==> src/rtl/button_conditioner.sv <==
// Push-button front end: 2-flop sync, per-channel debounce, press/release/step pulses with auto-repeat.
// Optional macro BTN_REPEAT_ACCEL_EN shortens the repeat interval after eight repeat steps.
module button_conditioner #(
   parameter int                 NUM_BTN         = 4,
   parameter int                 DEBOUNCE_CYCLES = 1250000,
   parameter int                 REPEAT_DELAY    = 62500000,
   parameter int                 REPEAT_RATE     = 12500000,
   parameter logic [NUM_BTN-1:0] REPEAT_MASK     = {NUM_BTN{1'b1}}
) (
   input  logic               clk,
   input  logic               rst_n,
   input  logic [NUM_BTN-1:0] btn_raw,
   output logic [NUM_BTN-1:0] btn_level,
   output logic [NUM_BTN-1:0] btn_press,
   output logic [NUM_BTN-1:0] btn_release,
   output logic [NUM_BTN-1:0] btn_step
);

   localparam int DB_W   = $clog2(DEBOUNCE_CYCLES);
   localparam int RP_MAX = (REPEAT_DELAY > REPEAT_RATE) ? REPEAT_DELAY : REPEAT_RATE;
   localparam int RP_W   = $clog2(RP_MAX);

   localparam logic [DB_W-1:0] DB_LAST    = DB_W'(DEBOUNCE_CYCLES - 1);
   localparam logic [RP_W-1:0] DELAY_LAST = RP_W'(REPEAT_DELAY - 1);
   localparam logic [RP_W-1:0] RATE_LAST  = RP_W'(REPEAT_RATE - 1);

   typedef enum logic [1:0] {IDLE, HOLD, REPEAT} rp_state_t;

   logic [NUM_BTN-1:0] sync_p0, sync_p1;
   logic [NUM_BTN-1:0] level_d, rise, fall, step_d;
   logic [DB_W-1:0]    db_cnt_q [NUM_BTN];
   logic [DB_W-1:0]    db_cnt_d [NUM_BTN];
   logic [RP_W-1:0]    rp_cnt_q [NUM_BTN];
   logic [RP_W-1:0]    rp_cnt_d [NUM_BTN];
   rp_state_t          state_q  [NUM_BTN];
   rp_state_t          state_d  [NUM_BTN];
   logic [RP_W-1:0]    rate_last;

`ifdef BTN_REPEAT_ACCEL_EN
   localparam int              FAST_RATE = (REPEAT_RATE / 4 > 2) ? REPEAT_RATE / 4 : 2;
   localparam logic [RP_W-1:0] FAST_LAST = RP_W'(FAST_RATE - 1);
   // Saturating count of steps issued in REPEAT; the HOLD->REPEAT step plus seven more make eight.
   logic [2:0] acc_q [NUM_BTN];
   logic [2:0] acc_d [NUM_BTN];
`endif

   // Debounce: accept the synchronised level once it has differed for DEBOUNCE_CYCLES cycles
   always_comb begin
      for (int i = 0; i < NUM_BTN; i++) begin
         db_cnt_d[i] = db_cnt_q[i];
         level_d[i]  = btn_level[i];
         if (sync_p1[i] == btn_level[i]) begin
            db_cnt_d[i] = '0;
         end else if (db_cnt_q[i] == DB_LAST) begin
            level_d[i]  = ~btn_level[i];
            db_cnt_d[i] = '0;
         end else begin
            db_cnt_d[i] = db_cnt_q[i] + 1'b1;
         end
      end
   end

   assign rise = level_d & ~btn_level;
   assign fall = ~level_d & btn_level;

   // Repeat FSM: a level fall always wins over a coincident repeat tick
   always_comb begin
      rate_last = RATE_LAST;
      for (int i = 0; i < NUM_BTN; i++) begin
         state_d[i]  = state_q[i];
         rp_cnt_d[i] = rp_cnt_q[i];
         step_d[i]   = 1'b0;
         rate_last   = RATE_LAST;
`ifdef BTN_REPEAT_ACCEL_EN
         acc_d[i] = acc_q[i];
         if (acc_q[i] == 3'd7) rate_last = FAST_LAST;
`endif
         if (fall[i]) begin
            state_d[i]  = IDLE;
            rp_cnt_d[i] = '0;
`ifdef BTN_REPEAT_ACCEL_EN
            acc_d[i] = 3'd0;
`endif
         end else begin
            case (state_q[i])
               IDLE: begin
                  if (rise[i]) begin
                     state_d[i]  = HOLD;
                     rp_cnt_d[i] = '0;
                     step_d[i]   = 1'b1;
                  end
               end
               HOLD: begin
                  if (rp_cnt_q[i] == DELAY_LAST) begin
                     if (REPEAT_MASK[i]) begin
                        state_d[i]  = REPEAT;
                        rp_cnt_d[i] = '0;
                        step_d[i]   = 1'b1;
                     end
                  end else begin
                     rp_cnt_d[i] = rp_cnt_q[i] + 1'b1;
                  end
               end
               REPEAT: begin
                  if (rp_cnt_q[i] == rate_last) begin
                     rp_cnt_d[i] = '0;
                     step_d[i]   = 1'b1;
`ifdef BTN_REPEAT_ACCEL_EN
                     if (acc_q[i] != 3'd7) acc_d[i] = acc_q[i] + 3'd1;
`endif
                  end else begin
                     rp_cnt_d[i] = rp_cnt_q[i] + 1'b1;
                  end
               end
               default: state_d[i] = IDLE;
            endcase
         end
      end
   end

   // Register stage: synchroniser, debounce state, FSM state and output pulses
   always_ff @(posedge clk or negedge rst_n) begin
      if (!rst_n) begin
         sync_p0     <= '0;
         sync_p1     <= '0;
         btn_level   <= '0;
         btn_press   <= '0;
         btn_release <= '0;
         btn_step    <= '0;
         for (int i = 0; i < NUM_BTN; i++) begin
            db_cnt_q[i] <= '0;
            rp_cnt_q[i] <= '0;
            state_q[i]  <= IDLE;
`ifdef BTN_REPEAT_ACCEL_EN
            acc_q[i] <= 3'd0;
`endif
         end
      end else begin
         sync_p0     <= btn_raw;
         sync_p1     <= sync_p0;
         btn_level   <= level_d;
         btn_press   <= rise;
         btn_release <= fall;
         btn_step    <= step_d;
         for (int i = 0; i < NUM_BTN; i++) begin
            db_cnt_q[i] <= db_cnt_d[i];
            rp_cnt_q[i] <= rp_cnt_d[i];
            state_q[i]  <= state_d[i];
`ifdef BTN_REPEAT_ACCEL_EN
            acc_q[i] <= acc_d[i];
`endif
         end
      end
   end

endmodule
==> config.mk <==
export PLATFORM = asap7
export DESIGN_NAME = button_conditioner
export DESIGN_NICKNAME = d
export VERILOG_FILES = /design/src/rtl/button_conditioner.sv
export SDC_FILE = /design/constraint.sdc
export NUM_CORES = 1
export LEC_CHECK = 0
export ABC_AREA = 1
export BUFFER_PORTS_ARGS = -buffer_cell BUFx4_ASAP7_75t_R
export CAP_MARGIN = 20
export CORE_AREA = 1 1 23.2 23.4
export CORNER = WC
export DETAILED_ROUTE_END_ITERATION = 12
export DIE_AREA = 0 0 24.2 24.4
export GPL_ROUTABILITY_DRIVEN = 0
export PLACE_DENSITY = 0.67
export SYNTH_ARGS = -nofsm -noshare
export SYNTH_HDL_FRONTEND = slang
export SYNTH_SLANG_ARGS = --single-unit
==> constraint.sdc <==
# times in ps, capacitances in fF
create_clock -name clk -period 958 [get_ports clk]
set_input_delay 47.9 -clock clk [delete_from_list [all_inputs] [get_ports clk]]
set_output_delay 47.9 -clock clk [all_outputs]
set_load 5 [all_outputs]
After elaboration in Yosys (flattened, before gate mapping)
Cells that the tools add are included.
{"block": "totals", "reg_bits": 220, "out_inout_bits": 16, "input_bits": 6, "elab_cells": 158}
{"block": "op_classes", "n_reduce_logical": 16, "mux": 72, "bitwise_logic": 8, "eq_ne": 36, "add_sub_neg": 8}
{"cell": "$mux W26", "n": 16}
{"cell": "$pmux W26 S3", "n": 4}
{"cell": "$mux W21", "n": 8}
{"cell": "$add A26 B1 Y26 const B", "n": 4}
{"cell": "$eq A26 B24 Y1 const B", "n": 4}
{"cell": "$eq A26 B26 Y1 const B", "n": 4}
{"cell": "$add A21 B1 Y21 const B", "n": 4}
{"cell": "$eq A21 B21 Y1 const B", "n": 4}
{"cell": "$mux W1", "n": 24}
{"cell": "$mux W2", "n": 12}
{"cell": "$ne A3 B3 Y1 const B", "n": 8}
{"cell": "$pmux W2 S3", "n": 4}
{"cell": "$reduce_bool A4 Y1", "n": 4}
{"cell": "$pmux W1 S3", "n": 4}
{"cell": "$reduce_and A3 Y1", "n": 4}
{"cell": "$and A4 B4 Y4", "n": 2}
{"cell": "$eq A2 B1 Y1 const B", "n": 4}
{"cell": "$eq A2 B2 Y1 const B", "n": 4}
{"cell": "$logic_not A2 Y1", "n": 4}
{"cell": "$ne A2 B2 Y1 const B", "n": 4}
{"cell": "$not A4 Y4", "n": 2}
{"cell": "$reduce_and A2 Y1", "n": 4}
{"cell": "$eq A1 B1 Y1", "n": 4}
{"cell": "$not A1 Y1", "n": 4}

Depth between registers and ports, before layout
Gate-level depths: netlist (run 1).
{"block": "logic_depth", "ltp_word": 7, "mapped_depth": 10, "depth_no_buf": 10}

Least setup slack after synthesis (run 1)
OpenSTA, ideal clock, no wires.
{"block": "synth_timing", "kind": "reg-to-reg", "start": "register rp_cnt_q[78] (netlist bit)", "end": "register rp_cnt_q[92] (netlist bit)", "path_stages_with_launch": 10, "synth_period_minus_slack_ps": 470.8, "required_time_ps": 917.7, "arrival_time_ps": 430.5, "path_buffers": 1, "slack_ps": 487.2, "setup_ps": 40.3, "cell_sequence": "DFFASRHQNx1 NOR2x2 AND2x4 AND2x4 NAND2x2 OAI21x1 AOI21x1 BUFx12f NAND2x2 OAI21x1"}
{"block": "synth_between", "elab_chain_len": 4, "elab_cells_between_ends": 7, "cone_classes": "1 x add/sub; 2 x eq/ne; 4 x mux"}
{"element": "start: declaration", "line_no": "33", "rtl": "logic [RP_W-1:0] rp_cnt_q [NUM_BTN];"}
{"element": "start signal: indexed assignment", "line_no": "147", "rtl": "rp_cnt_q[i] <= rp_cnt_d[i];"}
{"element": "$add A26 B1 Y26, or another cell as far along", "line_no": "101, 112"}
{"element": "$mux W26, on equally long branches", "line_no": "105, 94"}
{"element": "$pmux W26 S3 (*)", "line_no": "85", "rtl": "case (state_q[i])"}
{"element": "$mux W26 (*)", "line_no": "78", "rtl": "if (fall[i]) begin"}
Every way passes the cells marked *; elsewhere a longest branch is shown, timed or not.
A chain may end at the register's enable or synchronous reset.

Final worst setup path (run 1)
{"block": "layout_timing", "start": "register db_cnt_q[0] (netlist bit)", "end": "register rp_cnt_q[1] (netlist bit)"}
{"block": "layout_between", "elab_chain_len": 7, "elab_cells_between_ends": 10, "cone_classes": "2 x eq/ne; 3 x mux; 3 x bitwise; 2 x reduce/logical"}
{"element": "start: declaration", "line_no": "31", "rtl": "logic [DB_W-1:0] db_cnt_q [NUM_BTN];"}
{"element": "start signal: indexed assignment", "line_no": "146", "rtl": "db_cnt_q[i] <= db_cnt_d[i];"}
{"element": "$eq A21 B21 Y1 (*)", "line_no": "54", "rtl": "end else if (db_cnt_q[i] == DB_LAST) begin"}
{"element": "$mux W1 (*)", "line_no": "54"}
{"element": "$mux W1 (*)", "line_no": "52", "rtl": "if (sync_p1[i] == btn_level[i]) begin"}
{"element": "$not A4 Y4", "line_no": "64", "rtl": "assign fall = ~level_d & btn_level;"}
{"element": "$and A4 B4 Y4", "line_no": "64"}
{"element": "$ne A3 B3 Y1 (no line) or $reduce_bool A4 Y1 (tied branches)"}
{"element": "$reduce_and A2 Y1 (no line)"}
Marks and branches as above.

==> impl_metrics.csv, run 1 <==
group,metric,value,unit
sta,slew_violations,0,
run,cap_violations,0,
power_and_ir_drop,pwr-share-seq,0.375,
routing,route.m3.wl,1903,um
sta,report.final.hold_viol_count,0,
final_layout,register_area,83.40,um^2
sta,clock-skew-final,11.58,ps
power_and_ir_drop,p_int,224.0,uW
global_route,globalRoute.totalOverflow,0,
routing,drtIter0Drc,219,
floorplan,start_util,0.4576,
floorplan,fp.coreArea,490.2,um^2
final_layout,antennaDiodeCount,0,
routing,total_number_of_vias,14020,
clock_network,cts_sinks,220,
yosys,synth_cells,1660,
floorplan,ios,22,
final_layout,area_of_the_multi_input_gates,124.6,um^2
placement,post-dp-hpwl,2733,um
power_and_ir_drop,overall_power,323.6,uW
setup_path,path_cells,"NOR2x2 > NAND2x2 > NOR2x2 > NAND3x1 > NOR2x2 > AOI21x1 > BUFx2 > OAI21x1 > OAI21x1",
final_layout,layout-drive-gt1-share,0.1623,
yosys,seq_area_frac_synth,0.3718,
min_path,hp-class,"in -> async",
clock_network,tritoncts,"done",
routing,viasPerCell,6.758,
power_and_ir_drop,power.ir.vdd_worst,0.001129,V
sta,sum_neg_setup_slack,0,ps
clock_network,worst_setup_hold_path_clk_slew,21,ps
routing,total_routed_length,3705,um
power_and_ir_drop,power.share.combinational,0.057,
clock_network,htree_levels,1,
setup_path,critical-path-top-cell-by-count,"NOR2x2",
yosys,syn-cell-area,224.3,um^2
sta,grt_setup_unrepaired,"no",
final_layout,num-nets-final,1906,
power_and_ir_drop,power_frac_clock,0.569,
floorplan,dieWidth,24.20,um
global_route,grt_pass1_vias,13380,
sta,final_critical_path_setup_slack,332.2,ps
setup_path,worstSetupStartpointType,"flop",
global_route,grt_first_pass_wirelength,6288,um
yosys,synth_fa_ha_area_frac,0,
yosys,synth_comb_area_leader,"simple AND/OR/NAND/NOR gates",
floorplan,floorplan.die_area,590.5,um^2
global_route,globalRoutem4Util,0.01175,
yosys,synth-warning-count,1,
clock_network,clock-root-buffer,"BUFx8",
global_route,grt_start_max_net_pins,71,
yosys,ys_seq_elements,220,
routing,m4WireLength,207,um
yosys,synth_simple_gate_area_frac,0.3523,
power_and_ir_drop,sw_frac_of_total,0.2998,
floorplan,y_dimension_of_the_die,24.40,um
yosys,synth_xor_xnor_area_share,0.06364,
routing,detail_route.first_pass.iterations,4,
outcome,status,"finished, final reports clean",
placement,dp_slack,336.8,ps
yosys,synth_area_per_cell,0.1351,um^2
yosys,synthesized_area_fraction_occupied_by_ao_oa_aoi_and_oai_cells,0.1398,
sta,final_period_minus_worst_setup_slack,625.8,ps
routing,antenna_violating_nets_left,0,
power_and_ir_drop,power.density,1324,mW/mm^2
setup_path,setup.worst_path.class,"reg -> reg",
sta,post-route-period-util,0.6532,
sta,maxClockFrequency,1.598,GHz
clock_network,cts-buffers-inserted,16,
routing,average_wire_per_cell_in_the_routed_design,1.786,um
setup_path,timing.critical_path.arrival,707,ps
final_layout,areaGrowthSynthToFinish,8.977,%
clock_network,worst_skew_pair.late_latency,122,ps
sta,worst_slew_margin_rel,0.2165,
power_and_ir_drop,p_sw,97.01,uW
setup_path,timing.critical_path.slowest_stage_cell,"BUFx2",
global_route,most_used_routing_layer_in_global_routing,"M2",
clock_network,clock_path_buffers,3,
final_layout,fillerInstances,2566,
setup_path,critPathMaxFanout,15,
yosys,post_synth_num_cell_types,36,
sta,worst-slew-pin-transition,250.7,ps
routing,drc_errors,0,
global_route,use_m2,0.1875,
setup_path,critPathMaxStageDelay,126,ps
routing,wl_m2,1530,um
setup_path,critical_path.endpoint_type,"flop",
placement,numPortBuffers,21,
global_route,use_m3,0.1665,
sta,report.final.setup_viol,0,
global_route,globalRouteTotalUtil,0.07770,
setup_path,critPathRequiredTime,1039,ps
power_and_ir_drop,p_leak,2.609,uW
final_layout,finalCoreUtilization,0.4986,
floorplan,row_count,82,
==> final cells by class <==
type,instances,area share
Clock inverter,8,0.003460
Sequential cell,220,0.3412
Timing Repair Buffer,47,0.01772
Tap cell,164,0.01957
Clock buffer,20,0.02303
Multi-Input combinational cell,1142,0.5100
Tie cell,220,0.03937
Inverter,253,0.04569
==> flip-flops by register name (all words and copies together), names as in the netlist <==
signal	cells
sync_p1	4
btn_step	4
state_q	8
btn_press	4
db_cnt_q	84
btn_level	4
rp_cnt_q	104
sync_p0	4
btn_release	4
==> final timing paths <==
kind | start | to | slack (ps) | cells past startpoint
max | db_cnt_q[0] | rp_cnt_q[1] | 332 | 9
min | rst_n | rp_cnt_q[98] | 5 | 3
max reg2reg | db_cnt_q[0] | rp_cnt_q[1] | 332 | 9
min reg2reg | sync_p0[2] | sync_p1[2] | 67 | 1
max in group asynchronous | rst_n | db_cnt_q[37] | 878 | 3
min in group clk | btn_raw[2] | sync_p0[2] | 16 | 4
==> cells in the final DEF, fill, tap and decap left out, drive strengths merged, types with 24 or more instances in the layout <==
cell,Yosys,routed
DFFASRHQN,220,220
NAND3,75,75
OAI21,193,193
TIEHI,1,220
AOI21,40,40
AO21,24,24
AND2,70,70
NAND2,204,204
AND4,51,51
NOR2,206,206
AND3,123,123
XOR2,83,83
INV,253,261
BUF,44,67
==> cells by family (layout without fill, tap and decap cells) <==
group / after synthesis / after routing
AOI/OAI and AO/OA: 276 / 276
buffers and inverters: 297 / 328
DFF: 220 / 220
xor gates and xnor gates: 89 / 89
and+or+nand+nor: 777 / 777
other: 1 / 220
==> power groups by stage <==
stage / sequential, uW / clock (uW) / combinational, uW
after floorplan: 124 / 0 / 11.9
after global placement: 124 / 0 / 17.3
after detailed placement: 124 / 0 / 17.4
after CTS: 121 / 188 / 18.4
after global routing: 121 / 195 / 19.8
final: 121 / 184 / 18.3
==> metal layers <==
| layer | vias to the layer above | share of wire |
|---|---|---|
| M7 | - | 0 |
| M4 | 38 | 0.056 |
| M5 | 0 | 0.017 |
| M2 | 7963 | 0.41 |
| M3 | 440 | 0.51 |
| M6 | 0 | 0 |
| M1 | 5576 | - |
==> cell usage after synthesis <==
cell | n | area (um^2)
BUFx12f | 4 | 1.050
AOI21x1 | 40 | 4.666
NAND3x1 | 72 | 11.55
AND4x2 | 2 | 0.2333
OR3x1 | 17 | 1.487
OA21x2 | 16 | 1.633
AOI211x1 | 1 | 0.1750
AO21x1 | 24 | 2.100
AOI22x1 | 1 | 0.1458
AND2x2 | 68 | 5.949
NOR2x1 | 193 | 16.88
OR4x1 | 6 | 0.6124
DFFASRHQNx1 | 220 | 83.40
AND4x1 | 49 | 5.001
BUFx2 | 12 | 0.8748
NOR3x1 | 20 | 3.208
OR2x2 | 3 | 0.2624
OR2x4 | 1 | 0.1166
XOR2x2 | 83 | 13.31
INVx4 | 1 | 0.08748
INVx2 | 4 | 0.2333
INVx1 | 248 | 10.85
BUFx6f | 9 | 1.312
AND2x4 | 2 | 0.2916
NAND2x1 | 174 | 15.22
BUFx3 | 14 | 1.225
NAND3x2 | 3 | 0.8748
OA211x2 | 1 | 0.1166
NOR3x2 | 1 | 0.2916
NOR2x2 | 13 | 1.895
XNOR2x2 | 6 | 0.9623
AND3x1 | 123 | 10.76
TIEHIx1 | 1 | 0.04374
NAND2x2 | 30 | 4.374
BUFx4f | 5 | 0.5832
OAI21x1 | 193 | 22.51
==> worst max-delay path, delay by kind of cell (launching register included) <==
family / cells / cell delay [ps]
AOI/OAI and AO/OA: 3 / 169
buffers and inverters: 1 / 126
DFF: 1 / 110
and+or+nand+nor: 5 / 177
==> stage by stage <==
stage / std cells / cell area, um^2 / hold slack [ps]
2_1_floorplan: 1879 / 233.9 / 19.65
4_1_cts: 2074 / 244.4 / 7.189
5_1_grt: 2074 / 244.4 / 9.317
3_3_place_gp: 2032 / 236.8 / 66.53
3_5_place_dp: 2032 / 236.8 / 66.53
6_report: 2074 / 244.4 / 4.638
==> repair_timing <==
action | 4_1_cts | 5_1_grt
setup buffers | 0 | 0
hold buffers | 14 | 0
hold endpoints to repair | 74 | 0
(Power assumes the default switching activity.)
==> run 2, diff against run 1 <==
--- a/config.mk
+++ b/config.mk
@@ -5,13 +5,13 @@
 export SDC_FILE = /design/constraint.sdc
 export NUM_CORES = 1
 export LEC_CHECK = 0
-export ABC_AREA = 1
+export ABC_AREA = 0
 export BUFFER_PORTS_ARGS = -buffer_cell BUFx4_ASAP7_75t_R
 export CAP_MARGIN = 20
-export CORE_AREA = 1 1 23.2 23.4
+export CORE_AREA = 1 1 20.4 20.6
 export CORNER = WC
 export DETAILED_ROUTE_END_ITERATION = 12
-export DIE_AREA = 0 0 24.2 24.4
+export DIE_AREA = 0 0 21.4 21.6
 export GPL_ROUTABILITY_DRIVEN = 0
 export PLACE_DENSITY = 0.67
 export SYNTH_ARGS = -nofsm -noshare
==> constraint.sdc (replaced) <==
# times in ps, capacitances in fF
create_clock -name clk -period 590 [get_ports clk]
set_input_delay 29.5 -clock clk [delete_from_list [all_inputs] [get_ports clk]]
set_output_delay 29.5 -clock clk [all_outputs]
set_load 5 [all_outputs]
==> run 2 against run 1 <==
  * The run now ends with negative setup slack unresolved
  * Critical path depth stayed put
  * Register-to-register slack worse by 330 ps
  * Non-clock buffer count is 168 higher
  * Final cell count is 16% lower
  * Final area is 15% lower
  * First-iteration DRC count is 11% higher
  * Sequential power is 62% higher
  * Worst hold slack better by 17 ps
  * Largest cell class is now registers
==> impl_metrics.csv, run 2 <==
group,metric,value,unit
final_layout,antennaDiodeCount,0,
routing,total_number_of_vias,12000,
yosys,ys_seq_elements,220,
power_and_ir_drop,p_sw,140.6,uW
clock_network,tritoncts,"done",
clock_network,cts-buffers-inserted,29,
power_and_ir_drop,pwr-share-seq,0.380,
yosys,synth_cells,1164,
routing,viasPerCell,6.858,
floorplan,fp.coreArea,375.8,um^2
clock_network,clock-root-buffer,"BUFx4",
sta,final_critical_path_setup_slack,-1.346,ps
sta,grt_setup_unrepaired,"yes",
routing,m4WireLength,229,um
final_layout,regMostFlops,"rp_cnt_q",
floorplan,start_util,0.4557,
min_path,hp-start,"btn_raw[0]",
global_route,grt_pass1_vias,11270,
clock_network,worst_skew_pair.late_latency,151,ps
yosys,seq_area_frac_synth,0.4870,
clock_network,htree_levels,1,
yosys,synth_largest_type_area_fraction,0.4870,
power_and_ir_drop,power_frac_clock,0.561,
placement,numPortBuffers,21,
floorplan,row_count,72,
global_route,grt_first_pass_wirelength,5091,um
sta,report.final.hold_viol_count,0,
sta,slew_violations,0,
sta,worst_slew_margin_rel,0.4353,
yosys,netlist_top_cells_count,"220 x DFFASRHQNx1, 123 x AND3x1, 115 x INVx1",
sta,maxClockFrequency,1.691,GHz
final_layout,layout_common_cells,"220 x DFFASRHQNx1, 220 x TIEHIx1, 178 x BUFx2, 122 x AND3x1, 115 x INVx1",
sta,worst-slew-pin-transition,180.7,ps
sta,report.final.setup_viol,2,
setup_path,setup.worst_path.class,"reg -> reg",
clock_network,worst_setup_hold_path_clk_slew,22,ps
routing,detail_route.first_pass.iterations,3,
placement,post-dp-hpwl,2080,um
global_route,globalRouteTotalUtil,0.08044,
global_route,globalRoute.totalOverflow,0,
final_layout,finalCoreUtilization,0.5521,
yosys,async_flop_share,1.000,
routing,wl_m2,1198,um
setup_path,reg2reg_from,"db_cnt_q[23]",
global_route,grt_start_max_net_pins,81,
setup_path,worstSetupStartpointType,"flop",
clock_network,clock_path_buffers,3,
floorplan,ios,22,
yosys,post_synth_num_cell_types,29,
power_and_ir_drop,power.share.combinational,0.059,
min_path,hp-class,"in -> reg",
sta,post-route-period-util,1.002,
routing,total_routed_length,3031,um
floorplan,dieWidth,21.40,um
outcome,failed_checks,"negative setup slack",
setup_path,critPathRequiredTime,706,ps
sta,sum_neg_setup_slack,-2.689,ps
routing,drc_errors,0,
power_and_ir_drop,overall_power,515.6,uW
final_layout,layout-drive-gt1-share,0.2945,
sta,clock-skew-final,14.19,ps
final_layout,num-nets-final,1595,
routing,antenna_violating_nets_left,0,
routing,route.m3.wl,1550,um
yosys,synth_top_flop_cell,"DFFASRHQNx1",
outcome,status,"finished, violations left",
floorplan,floorplan.die_area,462.2,um^2
setup_path,timing.critical_path.arrival,707,ps
final_layout,largest_register_ff_count,104,
yosys,synth-warning-count,1,
yosys,synth_top_cells_by_area,"DFFASRHQNx1 49%, AND3x1 6.3%, OR3x1 4.8%",
power_and_ir_drop,power.density,2485,mW/mm^2
routing,drtIter0Drc,243,
routing,average_wire_per_cell_in_the_routed_design,1.732,um
sta,final_period_minus_worst_setup_slack,591.3,ps
setup_path,worst_setup_path_startpoint,"db_cnt_q[23]",
power_and_ir_drop,p_leak,2.347,uW
power_and_ir_drop,p_int,372.7,uW
sta,whs,21.91,ps
final_layout,largest_registers,"rp_cnt_q (104), db_cnt_q (84), state_q (8)",
yosys,synth_area_per_cell,0.1471,um^2
yosys,yosys.cell_count.top_type,"DFFASRHQNx1",
setup_path,critPathMaxFanout,8,
clock_network,cts_sinks,220,
final_layout,areaGrowthSynthToFinish,21.17,%
yosys,cell_taking_the_most_area_after_synthesis,"DFFASRHQNx1",
yosys,syn-cell-area,171.2,um^2
floorplan,y_dimension_of_the_die,21.60,um
setup_path,critical_path.endpoint_type,"flop",
power_and_ir_drop,sw_frac_of_total,0.2727,
run,cap_violations,0,
power_and_ir_drop,power.ir.vdd_worst,0.001062,V
-- run 2: cell types whose count changed after synthesis, sizes merged, moves of 16 or more --
cell and change:
NAND3 -73, NAND2 -114, OR5 +47, NOR2 -180, OR2 +38, AOI21 -36, OR4 +59, OAI21 -139
XOR2 -35, AND4 -32, NOR3 -16, INV -138, OR3 +77
-- run 2: cell type report --
class / instances / area, um^2
fill: 1991 / 168.3
sequential: 220 / 83.40
multi-input combinational: 788 / 80.25
timing repair buffer: 215 / 18.01
tie: 220 / 9.623
clock buffer: 47 / 6.911
inverter: 115 / 5.030
tap: 144 / 4.199
clock inverter: 1 / 0.07290
-- run 2: metrics by stage --
step / setup slack, ps / instance area (um^2) / cells
floorplan: -64.62 / 181.7 / 1383
global placement: -17.01 / 196.1 / 1655
detailed placement: -22.71 / 196.1 / 1655
CTS: -3.780 / 206.3 / 1742
global route: -14.15 / 207.5 / 1750
finish: -1.346 / 207.5 / 1750
-- run 2: routing by layer --
| metal | vias up | track usage | part of all wire |
|---|---|---|---|
| M5 | 0 | 0.01478 | 0.017 |
| M4 | 50 | 0.01500 | 0.076 |
| M6 | 0 | 0 | 0 |
| M1 | 4691 | - | - |
| M7 | - | 0 | 0 |
| M3 | 482 | 0.1717 | 0.51 |
| M2 | 6779 | 0.1901 | 0.40 |
-- run 2: logic make-up (layout without fill, tap and decap cells) --
group	after synthesis	count (layout)	synth area share
AND/OR/NAND/NOR	589	590	0.3197
flip-flops	220	220	0.4870
buffers and inverters	156	378	0.04751
AO/OA/AOI/OAI	136	136	0.08744
XOR/XNOR	62	62	0.05807
other	1	220	0.0002554
-- run 2: what timing repair did --
action | in CTS | in global routing
hold buffers | 26 | 0
endpoints found under the hold margin | 115 | 0
cloned | 2 | 0
pin swaps | 20 | 29
setup buffers | 11 | 8
endpoints found under the setup margin | 38 | 43
-- run 2: final timing paths --
check | end | slack (ps) | depth (start not counted)
max | rp_cnt_q[48] | -1 | 9
min | sync_p0[0] | 22 | 6
max reg2reg | rp_cnt_q[48] | -1 | 9
min reg2reg | sync_p1[2] | 67 | 1
max in group asynchronous | rp_cnt_q[101] | 460 | 7
min in group asynchronous | rp_cnt_q[80] | 24 | 6
-- run 2: worst max-delay path, cell delays in order (launching register included) --
cell,delay (ps)
DFFASRHQNx1,92
OR4x1,67
OR4x1,64
OR5x1,71
OA211x2,71
BUFx6f,39
BUFx12f,28
OR3x1,46
XOR2x2,50
AND2x2,28
-- run 2: power by group through the flow --
stage               clock (uW)  sequential, uW  combinational, uW
detailed placement           0             201               27.2
global route               309             196               32.6
finish                     289             196               30.3
global placement             0             201               27.1
floorplan                    0             202               15.7
CTS                        295             196               30.0
==> run 3, diff against run 2 <==
--- a/config.mk
+++ b/config.mk
@@ -8,12 +8,11 @@
 export ABC_AREA = 0
 export BUFFER_PORTS_ARGS = -buffer_cell BUFx4_ASAP7_75t_R
 export CAP_MARGIN = 20
-export CORE_AREA = 1 1 20.4 20.6
+export CORE_AREA = 0.8 0.8 19.3 21.4
 export CORNER = WC
 export DETAILED_ROUTE_END_ITERATION = 12
-export DIE_AREA = 0 0 21.4 21.6
+export DIE_AREA = 0 0 20.1 22.2
 export GPL_ROUTABILITY_DRIVEN = 0
-export PLACE_DENSITY = 0.67
 export SYNTH_ARGS = -nofsm -noshare
 export SYNTH_HDL_FRONTEND = slang
 export SYNTH_SLANG_ARGS = --single-unit
==> run 3 against run 2 <==
  * Critical path type unchanged
  * Final area increased by 0.14%
  * Worst hold slack got worse by 1.7 ps
  * The flow now finishes without violations
  * Utilization decreased by 0.38 points
  * Critical endpoint is now rp_cnt_q[46]
  * Clock power increased by 2%
==> impl_metrics.csv, run 3 (synthesis results as in run 2) <==
group,metric,value,unit
run,cap_violations,0,
sta,worst_slew_margin_rel,0.3379,
clock_network,clock_path_buffers,3,
setup_path,timing.critical_path.arrival,708,ps
routing,viasPerCell,6.811,
sta,maxClockFrequency,1.699,GHz
routing,detail_route.first_pass.iterations,4,
global_route,grt_first_pass_wirelength,5149,um
sta,report.final.hold_viol_count,0,
global_route,globalRoute.totalOverflow,0,
routing,drtIter0Drc,322,
floorplan,dieWidth,20.10,um
final_layout,largest_register_ff_count,104,
placement,post-dp-hpwl,2132,um
setup_path,critical_path.endpoint_type,"flop",
clock_network,htree_levels,1,
sta,final_period_minus_worst_setup_slack,588.7,ps
power_and_ir_drop,power.ir.vdd_worst,0.001281,V
clock_network,cts_sinks,220,
routing,drc_errors,0,
final_layout,layout_common_cells,"220 x DFFASRHQNx1, 220 x TIEHIx1, 196 x BUFx2, 122 x AND3x1, 115 x INVx1",
setup_path,critPathMaxFanout,7,
routing,average_wire_per_cell_in_the_routed_design,1.757,um
power_and_ir_drop,overall_power,520.0,uW
final_layout,layout-drive-gt1-share,0.3002,
setup_path,worstSetupStartpointType,"flop",
routing,antenna_violating_nets_left,0,
final_layout,largest_registers,"rp_cnt_q (104), db_cnt_q (84), state_q (8)",
sta,grt_setup_unrepaired,"yes",
floorplan,floorplan.die_area,446.2,um^2
floorplan,row_count,76,
clock_network,worst_setup_hold_path_clk_slew,24,ps
global_route,grt_pass1_vias,11220,
sta,clock-skew-final,15.56,ps
setup_path,rrSetupSlack,1,ps
outcome,status,"finished, final reports clean",
min_path,hp-class,"in -> reg",
sta,post-route-period-util,0.9977,
final_layout,fillerInstances,2054,
power_and_ir_drop,power.density,2503,mW/mm^2
clock_network,tritoncts,"done",
final_layout,regMostFlops,"rp_cnt_q",
global_route,grt_start_max_net_pins,80,
floorplan,ios,22,
final_layout,antennaDiodeCount,0,
final_layout,register_area,83.40,um^2
final_layout,finalCoreUtilization,0.5483,
setup_path,critPathRequiredTime,710,ps
power_and_ir_drop,p_leak,2.330,uW
clock_network,cts-buffers-inserted,29,
sta,slew_violations,0,
final_layout,areaGrowthSynthToFinish,21.34,%
floorplan,y_dimension_of_the_die,22.20,um
setup_path,setup.worst_path.class,"reg -> reg",
clock_network,worst_skew_pair.late_latency,152,ps
floorplan,start_util,0.4519,
clock_network,clock-root-buffer,"BUFx4",
routing,total_number_of_vias,12060,
final_layout,area_of_the_multi_input_gates,80.16,um^2
sta,report.final.setup_viol,0,
placement,numPortBuffers,21,
routing,total_routed_length,3111,um
sta,worst-slew-pin-transition,211.9,ps
final_layout,num-nets-final,1605,
global_route,globalRouteTotalUtil,0.08451,
floorplan,fp.coreArea,379.0,um^2
[run 3: cell count changes in the layout (fill, tap and decap cells not counted)]
cell | previous run | this run
BUFx6f | 15 | 9
AND2x2 | 66 | 70
AND2x4 | 6 | 1
BUFx3 | 7 | 10
OA211x2 | 12 | 13
BUFx4f | 1 | 2
AND2x6 | 0 | 1
BUFx12f | 1 | 0
BUFx8 | 33 | 32
BUFx2 | 178 | 196
BUFx5 | 2 | 0
[run 3: area by class of cell]
cell class | count | share of cell area
clock buffer | 50 | 0.03382
clock inverter | 1 | 0.0003509
inverter | 115 | 0.02421
multi-input combinational | 789 | 0.3858
sequential | 220 | 0.4014
tap | 152 | 0.02133
tie | 220 | 0.04631
timing repair buffer | 224 | 0.08680
[run 3: routing by layer]
| metal | share of wire | vias to the layer above | track usage | wire [um] |
|---|---|---|---|---|
| M5 | 0.017 | 0 | 0.01573 | 54 |
| M6 | 0 | 0 | 0 | 0 |
| M2 | 0.41 | 6853 | 0.1975 | 1263 |
| M1 | - | 4717 | - | - |
| M7 | 0 | - | 0 | 0 |
| M4 | 0.061 | 58 | 0.01579 | 191 |
| M3 | 0.51 | 434 | 0.1826 | 1601 |
[run 3: worst paths after layout]
kind / from / end / cells after the start
hold / removal: btn_raw[2] / sync_p0[2] / 6
setup / recovery: db_cnt_q[22] / rp_cnt_q[46] / 9
hold reg to reg: sync_p0[2] / sync_p1[2] / 1
max in group asynchronous: rst_n / db_cnt_q[49] / 6
setup reg to reg: db_cnt_q[22] / rp_cnt_q[46] / 9
min in group asynchronous: rst_n / sync_p0[2] / 6
[run 3: through the flow]
stage                     std cells  TNS [ps]  instance area [um^2]  setup WS (ps)  hold WS (ps)
after floorplan                1383     -1664                 181.7         -64.62         1.252
after global placement         1675    -101.2                 196.8         -17.27         48.04
after detailed placement       1675    -228.5                 196.8         -22.64         48.06
after CTS                      1760         0                 206.7         0.1520         11.23
after global routing           1771    -157.2                 207.8         -12.60         4.122
final                          1771         0                 207.8          1.346         20.23
[run 3: what timing repair did]
item	CTS	global route
hold buffers	25	0
gates cloned	1	1
setup buffers	8	10
pin swaps	6	17
endpoints found under the hold margin	148	0
setup endpoints to repair	35	41
[run 3: worst max-delay path, cell delays in order, from the launching register on]
cell and delay, ps:
DFFASRHQNx1 94, OR4x1 69, OR4x1 66, BUFx3 35
OA31x2 41, OA211x2 71, BUFx6f 41, OR4x1 60
XOR2x2 51, AND2x2 28
[run 3: where the power goes]
group / internal (uW) / total [uW] / switching (uW)
combinational: 7.88 / 30.2 / 20.5
clock: 171 / 294 / 123
sequential: 194 / 196 / 1.45
